$ cat src/rtl/neuro_pkg.sv
// Shared types and helpers for the neuromorphic spike-transport blocks.
package neuro_pkg;

  typedef enum logic [1:0] {
    StIdle,
    StFire,
    StGap,
    StRefrac
  } axon_state_t;

  function automatic int max_int(input int a, input int b);
    return (a > b) ? a : b;
  endfunction

endpackage

$ cat src/rtl/cycle_timer.sv
// Loadable down-counter; expired flags the final counted cycle (value == 1).
module cycle_timer #(
  parameter int unsigned WIDTH = 4
) (
  input  logic             clk,
  input  logic             reset,
  input  logic             load,
  input  logic [WIDTH-1:0] load_val,
  output logic             expired
);

  logic [WIDTH-1:0] count_q;

  always_ff @(posedge clk or posedge reset) begin
    if (reset) begin
      count_q <= '0;
    end else if (load) begin
      count_q <= load_val;
    end else if (count_q != '0) begin
      count_q <= count_q - WIDTH'(1);
    end
  end

  assign expired = (count_q == WIDTH'(1));

endmodule

$ cat src/rtl/axon_tx.sv
// Single-axon spike transmitter: accepts a burst request, emits evenly spaced
// one-cycle spikes, then holds off new requests for a refractory period.
module axon_tx
  import neuro_pkg::*;
#(
  parameter int BURST_W    = 4,
  parameter int GAP        = 4,
  parameter int REFRACTORY = 16,
  parameter int COUNT_W    = 8
) (
  input  logic               clk,
  input  logic               reset,
  input  logic               req_valid,
  input  logic [BURST_W-1:0] req_burst,
  output logic               req_ready,
  input  logic               abort,
  output logic               spike,
  output logic               busy,
  output logic [COUNT_W-1:0] spike_count
);

  localparam int TIMER_W = $clog2(max_int(GAP, REFRACTORY) + 1);
  localparam logic [TIMER_W-1:0] GapLoad = TIMER_W'(GAP - 1);
  localparam logic [TIMER_W-1:0] RefLoad = TIMER_W'(REFRACTORY);

  if (GAP < 1) begin : g_gap_check
    $error("axon_tx: GAP must be >= 1");
  end
  if (REFRACTORY < 0) begin : g_refrac_check
    $error("axon_tx: REFRACTORY must be >= 0");
  end

  axon_state_t        state_q, state_d;
  logic [BURST_W-1:0] remaining_q;
  logic               timer_load;
  logic [TIMER_W-1:0] timer_val;
  logic               timer_expired;
  logic               last_spike;

  cycle_timer #(
    .WIDTH(TIMER_W)
  ) u_timer (
    .clk     (clk),
    .reset   (reset),
    .load    (timer_load),
    .load_val(timer_val),
    .expired (timer_expired)
  );

  assign last_spike = (remaining_q == BURST_W'(1)) || abort;

  always_comb begin
    state_d    = state_q;
    timer_load = 1'b0;
    timer_val  = GapLoad;
    unique case (state_q)
      StIdle: begin
        // A zero-length request is consumed without leaving IDLE.
        if (req_valid && (req_burst != '0)) state_d = StFire;
      end
      StFire: begin
        if (last_spike) begin
          if (REFRACTORY == 0) begin
            state_d = StIdle;
          end else begin
            state_d    = StRefrac;
            timer_load = 1'b1;
            timer_val  = RefLoad;
          end
        end else if (GAP == 1) begin
          state_d = StFire;
        end else begin
          state_d    = StGap;
          timer_load = 1'b1;
          timer_val  = GapLoad;
        end
      end
      StGap: begin
        if (abort) begin
          if (REFRACTORY == 0) begin
            state_d = StIdle;
          end else begin
            state_d    = StRefrac;
            timer_load = 1'b1;
            timer_val  = RefLoad;
          end
        end else if (timer_expired) begin
          state_d = StFire;
        end
      end
      StRefrac: begin
        if (timer_expired) state_d = StIdle;
      end
      default: state_d = StIdle;
    endcase
  end

  // Outputs are registered from the next state so they align with state_q.
  always_ff @(posedge clk or posedge reset) begin
    if (reset) begin
      state_q     <= StIdle;
      remaining_q <= '0;
      spike       <= 1'b0;
      busy        <= 1'b0;
      req_ready   <= 1'b1;
      spike_count <= '0;
    end else begin
      state_q   <= state_d;
      spike     <= (state_d == StFire);
      busy      <= (state_d != StIdle);
      req_ready <= (state_d == StIdle);

      if (state_q == StIdle && req_valid) begin
        remaining_q <= req_burst;
      end else if (state_d == StIdle || state_d == StRefrac) begin
        remaining_q <= '0;
      end else if (state_q == StFire) begin
        remaining_q <= remaining_q - BURST_W'(1);
      end

      if (state_q == StFire) spike_count <= spike_count + COUNT_W'(1);
    end
  end

endmodule

$ cat config.mk
export PLATFORM = asap7
export DESIGN_NAME = axon_tx
export DESIGN_NICKNAME = d
export VERILOG_FILES = /design/src/rtl/neuro_pkg.sv /design/src/rtl/cycle_timer.sv /design/src/rtl/axon_tx.sv
export SDC_FILE = /design/constraint.sdc
export NUM_CORES = 1
export LEC_CHECK = 0
export ABC_AREA = 1
export ABC_CLOCK_PERIOD_IN_PS = 525
export BUFFER_PORTS_ARGS = -buffer_cell BUFx2_ASAP7_75t_R
export CAP_MARGIN = 20
export CORE_ASPECT_RATIO = 0.5
export CORE_MARGIN = 3
export CORE_UTILIZATION = 54
export CORNER = TC
export DETAILED_ROUTE_END_ITERATION = 12
export GPL_TIMING_DRIVEN = 0
export PLACE_DENSITY_LB_ADDON = 0.12
export SYNTH_ARGS = -nofsm -noshare
export SYNTH_HDL_FRONTEND = slang
export SYNTH_HIERARCHICAL = 1
export SYNTH_MINIMUM_KEEP_SIZE = 0
export SYNTH_SLANG_ARGS = --single-unit
$ cat constraint.sdc
# times in ps, capacitances in fF
create_clock -name clk -period 525 [get_ports clk]
set_clock_uncertainty 5 [all_clocks]
set_input_delay 105 -clock clk [delete_from_list [all_inputs] [get_ports clk]]
set_output_delay 105 -clock clk [all_outputs]
set_load 5 [all_outputs]
After elaboration in Yosys (flattened, before gate mapping)
Cells that the tools add are included.
- logic and storage cells: 44
- memories: 0
- bits in latches: 0
- input bits: 8
- output and inout bits: 11
- ROM bits: 0
- register bits after elaboration: 22
- RAM bits: 0
- divide/modulo/power cells: 0
- shifts and indexed selects: 0
- multipliers: 0
- add/subtract/negate cells: 3
- bitwise gates (word level): 0
- equality and inequality tests: 7
- mux-type cells: 16
- magnitude comparators: 0
- reductions and logical operators: 11
- operators with widths (cell ; count):
    2-to-1 mux 5 bit ; 4
    2-to-1 mux 4 bit ; 3
    case mux 5 bit (2 select lines) ; 1
    adder 8 x 1 -> 8 bit, second input constant ; 1
    2-to-1 mux 2 bit ; 4
    case mux 2 bit (4 select lines) ; 1
    == test 2 bit, second input constant ; 3
    == test 5 x 1 -> 1 bit, second input constant ; 1
    nonzero test 5 bit ; 1
    subtractor 5 x 1 -> 5 bit, second input constant ; 1
    == test 2 x 1 -> 1 bit, second input constant ; 2
    == test 4 x 1 -> 1 bit, second input constant ; 1
    logical NOT 2 bit ; 2
    nonzero test 2 bit ; 2
    nonzero test 4 bit ; 1
    subtractor 4 x 1 -> 4 bit, second input constant ; 1
    nonzero test 3 bit ; 1
    logical AND 1 bit ; 2
    logical OR 1 bit ; 2
    2-to-1 mux 1 bit ; 2
    case mux 1 bit (2 select lines) ; 1

Depth between registers and ports, before layout
- word-level depth: 8
- mapped depth: 9
- mapped depth without buffers: 8

Hierarchy
Netlist, hierarchy kept.
- by module, submodules not included (module ; instances ; area each (um2) ; seq. area each (um2) ; cells an instance):
    axon_tx ; 1 ; 16.053 ; 6.444 ; 113
    cycle_timer ; 1 ; 5.468 ; 1.895 ; 37

Least setup slack after synthesis
No wires, ideal clock.
- kind: reg2reg
- start point: reg state_q[1]
- end point: reg u_timer.count_q[3]
- data required time: 499.9 ps
- period minus slack after synthesis: 274.6 ps
- setup time: 20.1 ps
- arrival time: 249.4 ps
- buffers on the path: 1
- stages on the path, launching flop included: 8
- path slack: 250.4 ps
- path through: DFFASRHQNx1 NAND2x2 OAI21x1 BUFx12f INVx3 OR2x2 OAI21x1 NOR2x2
- cells in the longest elaborated chain, start to end: 3
- elaborated cells on any way between the ends: 6
- classes of those cells: eq/ne: 2; mux: 3; reduce/logical: 1
- RTL lines (element ; line ; text):
    from (decl) ; axon_tx.sv:33 ; axon_state_t state_q, state_d;
    from (signal assigned) ; axon_tx.sv:101 ; state_q <= StIdle;
    from (signal assigned) ; axon_tx.sv:108 ; state_q <= state_d;
    == test 2 bit or == test 2 x 1 -> 1 bit (tied branches) ; axon_tx.sv:56 ; unique case (state_q)
    case mux 1 bit (2 select lines) (*) ; axon_tx.sv:56 ;
    net timer_load ; axon_tx.sv:35 ; logic timer_load;
    2-to-1 mux 5 bit or nonzero test 2 bit (tied branches) ; -- ;
    to (signal assigned) ; cycle_timer.sv:18 ; count_q <= load_val;
    to (signal assigned) ; cycle_timer.sv:20 ; count_q <= count_q - WIDTH'(1);
    to (decl) ; cycle_timer.sv:12 ; logic [WIDTH-1:0] count_q;
Mark *: on every way through the listed nets, which the timed path passes. The rest lies on a longest branch.
A chain may end at the register's enable or synchronous reset.

Worst setup path after layout
- start point: reg spike_count[0]
- end point: out spike_count[0]
- RTL lines (element ; line ; text):
    from (decl) ; axon_tx.sv:19 ; output logic [COUNT_W-1:0] spike_count
    from (signal assigned) ; axon_tx.sv:121 ; if (state_q == StFire) spike_count <= spike_count + COUNT_W'(1);
No word-level cell between the ends.

==> flow_summary_export.csv <==
group,metric,value,unit
worst_setup_path,crit_chain,"INVx1 > BUFx2",
layout,multi_input_area,11.1,µm²
sta,grt_setup_unrepaired,"no",
synth,yosysWarnings,33,
layout,syn2layout_area_growth,15.8,%
routing,vias,1284,
synth,syn-cell-area,21.5,µm²
cts,cts-buffers-inserted,3,
cts,ctsResizeCount,0,
power,p_leak,0.0185,µW
power,power_density,11800,mW/mm²
die,dieHeight,10.5,µm
cts,cts_tree,"done",
worst_setup_path,end_kind,"output pin",
layout,seq_area,8.34,µm²
cts,htreeDepth,1,
routing,dr_wl_m4,20,µm
die,initial_core_util,0.600,
routing,first_iter_violations,44,
sta,fin_crit,294,ps
place,port_buffers,18,
global_routing,grt_overflow_total,0,
layout,finalInstanceArea,24.9,µm²
cts,cts_sinks,22,
synth,ys_seq_area_frac,0.388,
routing,wl_per_cell,1.54,µm
cts,ctsHoldBuffers,0,
worst_setup_path,cp.required,415,ps
cts,clkTransAtPathRegs,40,ps
worst_setup_path,cp_slowest_cell,"DFFASRHQNx1",
synth,post_synth_inst_count,150,
die,ioPinCount,19,
global_routing,grt_max_degree,18,
place,dp_hpwl,293,µm
worst_setup_path,path_delay_family,"flip-flops",
global_routing,grt_pass1_vias,1213,
sta,finalHoldViolCount,0,
worst_setup_path,critical_path_peak_fanout,4,
die,die_area,156,µm²
min_path,hp-class,"in -> async",
layout,final_nets,202,
global_routing,grt_util_all_layers,0.0280,
routing,drt-m2-wl,121,µm
global_routing,grt_pass1_wl,571,µm
sta,maxSlewHeadroom,0.533,
routing,routed_wl,343,µm
die,core,35.9,µm²
sta,setup_violations,0,
power,ir_drop,2.61,mV
cts,cts.path.max_buffers,2,
flow_run,drv_cap,0,
worst_setup_path,cp_slowest_stage_delay,82,ps
routing,routed.top_layer,"M5",
routing,ant_nets,0,
place,placed_area,24.6,µm²
sta,hold-worst-slack,49.1,ps
routing,routed_via_density,5.76,
routing,firstDrtPassIters,4,
layout,drive_above_1_share,0.342,
worst_setup_path,start_kind,"register",
cts,root_buffer,"BUFx2",
sta,setup_tns,0,ps
place,placed_cells,219,
synth,yosys_register_bits,22,
layout,fill_cells,201,
worst_setup_path,critPathKind,"reg -> out",
place,place_congestion,0.507,
sta,slew_violations,0,
cts,post-cts-setup-buffers,0,
die,fp-row-count,15,
cts,insertion_delay,49,ps
die,die_w,14.9,µm
synth,synth.distinct_cells,31,
sta,fmax,3.40,GHz
sta,worstMarginPinSlew,149,ps
power,p_total,294,µW
sta,timing.final.crit_share,0.560,
worst_setup_path,worst-path-buf-inv,2,
synth,avgSynthCellArea,0.143,µm²
layout,n_antenna_cell,0,
worst_setup_path,crit_arrival,184,ps
routing,wl_m3,191,µm
outcome,outcome,"finished, final reports clean",
layout,fin_cells,223,
routing,remaining_drc_errors,0,
logic make-up (layout without fill, tap and decap cells):
| group | count (synthesis) | count (layout) | synth area share |
|---|---|---|---|
| xor+xnor | 9 | 9 | 0.0671 |
| simple gates | 61 | 61 | 0.312 |
| buf+inv | 29 | 51 | 0.0888 |
| compound gates | 26 | 26 | 0.139 |
| flops | 22 | 22 | 0.388 |
| other cells | 3 | 24 | 0.00610 |
synthesized netlist by cell type, drive strengths merged:
master / n / area share
NOR3: 1 / 0.0075
TIEHI: 2 / 0.0041
OAI21: 5 / 0.027
NOR2: 19 / 0.099
NAND2: 21 / 0.10
NAND3: 4 / 0.030
OR3: 1 / 0.0041
TIELO: 1 / 0.0020
AOI21: 16 / 0.087
BUF: 3 / 0.026
AO21: 2 / 0.0088
XNOR2: 1 / 0.0075
XOR2: 8 / 0.060
AND3: 7 / 0.034
AND4: 1 / 0.0047
INV: 26 / 0.063
OAI22: 1 / 0.0068
DFFASRHQN: 22 / 0.39
AND2: 6 / 0.027
OR2: 1 / 0.0041
OA21: 2 / 0.0095
registers in the layout, indices dropped and copies added (netlist names):
| register | flops |
|---|---|
| spike_count | 8 |
| u_timer/count_q | 5 |
| remaining_q | 4 |
| state_q | 2 |
| busy | 1 |
| req_ready | 1 |
| spike | 1 |
power by group:
| part | total (µW) | switching (µW) | internal (µW) |
|---|---|---|---|
| Combinational | 180 | 102 | 77.9 |
| Sequential | 91.4 | 23.3 | 68.2 |
| Clock | 22.7 | 16.0 | 6.75 |
final cells by class:
class / count / area share
plain buffers: 3 / 0.0222
clock buffers: 3 / 0.00878
multi-input cells: 96 / 0.447
clock inverters: 1 / 0.00293
flip-flops and latches: 22 / 0.335
inverters: 26 / 0.0544
tie cells: 24 / 0.0421
well taps: 30 / 0.0351
repair buffers: 18 / 0.0527
path summary, 6_finish.rpt:
kind	slack [ps]	to	cells after the start	start
min	49	u_timer/count_q[4]	2	reset
min reg2reg	52	u_timer/count_q[4]	1	u_timer/count_q[4]
max in group asynchronous	366	req_ready	2	reset
max	231	spike_count[0]	2	spike_count[0]
max reg2reg	234	u_timer/count_q[3]	7	state_q[1]
min in group clk	52	u_timer/count_q[4]	1	u_timer/count_q[4]
worst register-to-register path, delay by kind of cell, from the launching register on:
| kind | cells | stage delay [ps] |
|---|---|---|
| buf+inv | 2 | 44 |
| flops | 1 | 105 |
| compound gates | 2 | 50 |
| simple gates | 3 | 77 |
per-stage QoR:
stage / worst slack, ps / utilization
CTS: 229 / 0.695
global route: 223 / 0.695
detailed placement: 229 / 0.687
global placement: 230 / 0.687
finish: 231 / 0.695
floorplan: 250 / -
cells in the final DEF, fill, tap and decap left out, types with 2 or more instances in the layout:
cell         synthesis  layout
NAND2x1             15      15
AOI21x1             16      16
INVx3                1       2
INVx1               19      19
INVx2                3       3
NAND3x1              4       4
NOR2x2               8       8
BUFx2                0      21
NOR2x1              11      11
AND3x1               6       6
OA21x2               2       2
DFFASRHQNx1         22      22
BUFx6f               2       2
AND2x2               5       5
TIELOx1              1       2
OAI21x1              5       5
INVx4                2       2
XOR2x2               8       8
NAND2x2              6       6
TIEHIx1              2      22
metal layers:
metal	GRT usage	vias up
M1	-	521
M2	0.0535	702
M3	0.0608	40
M4	0.0138	21
M5	0.00671	0
M6	0	0
M7	0	-
No activity file was read; power rests on OpenSTA's default activity.
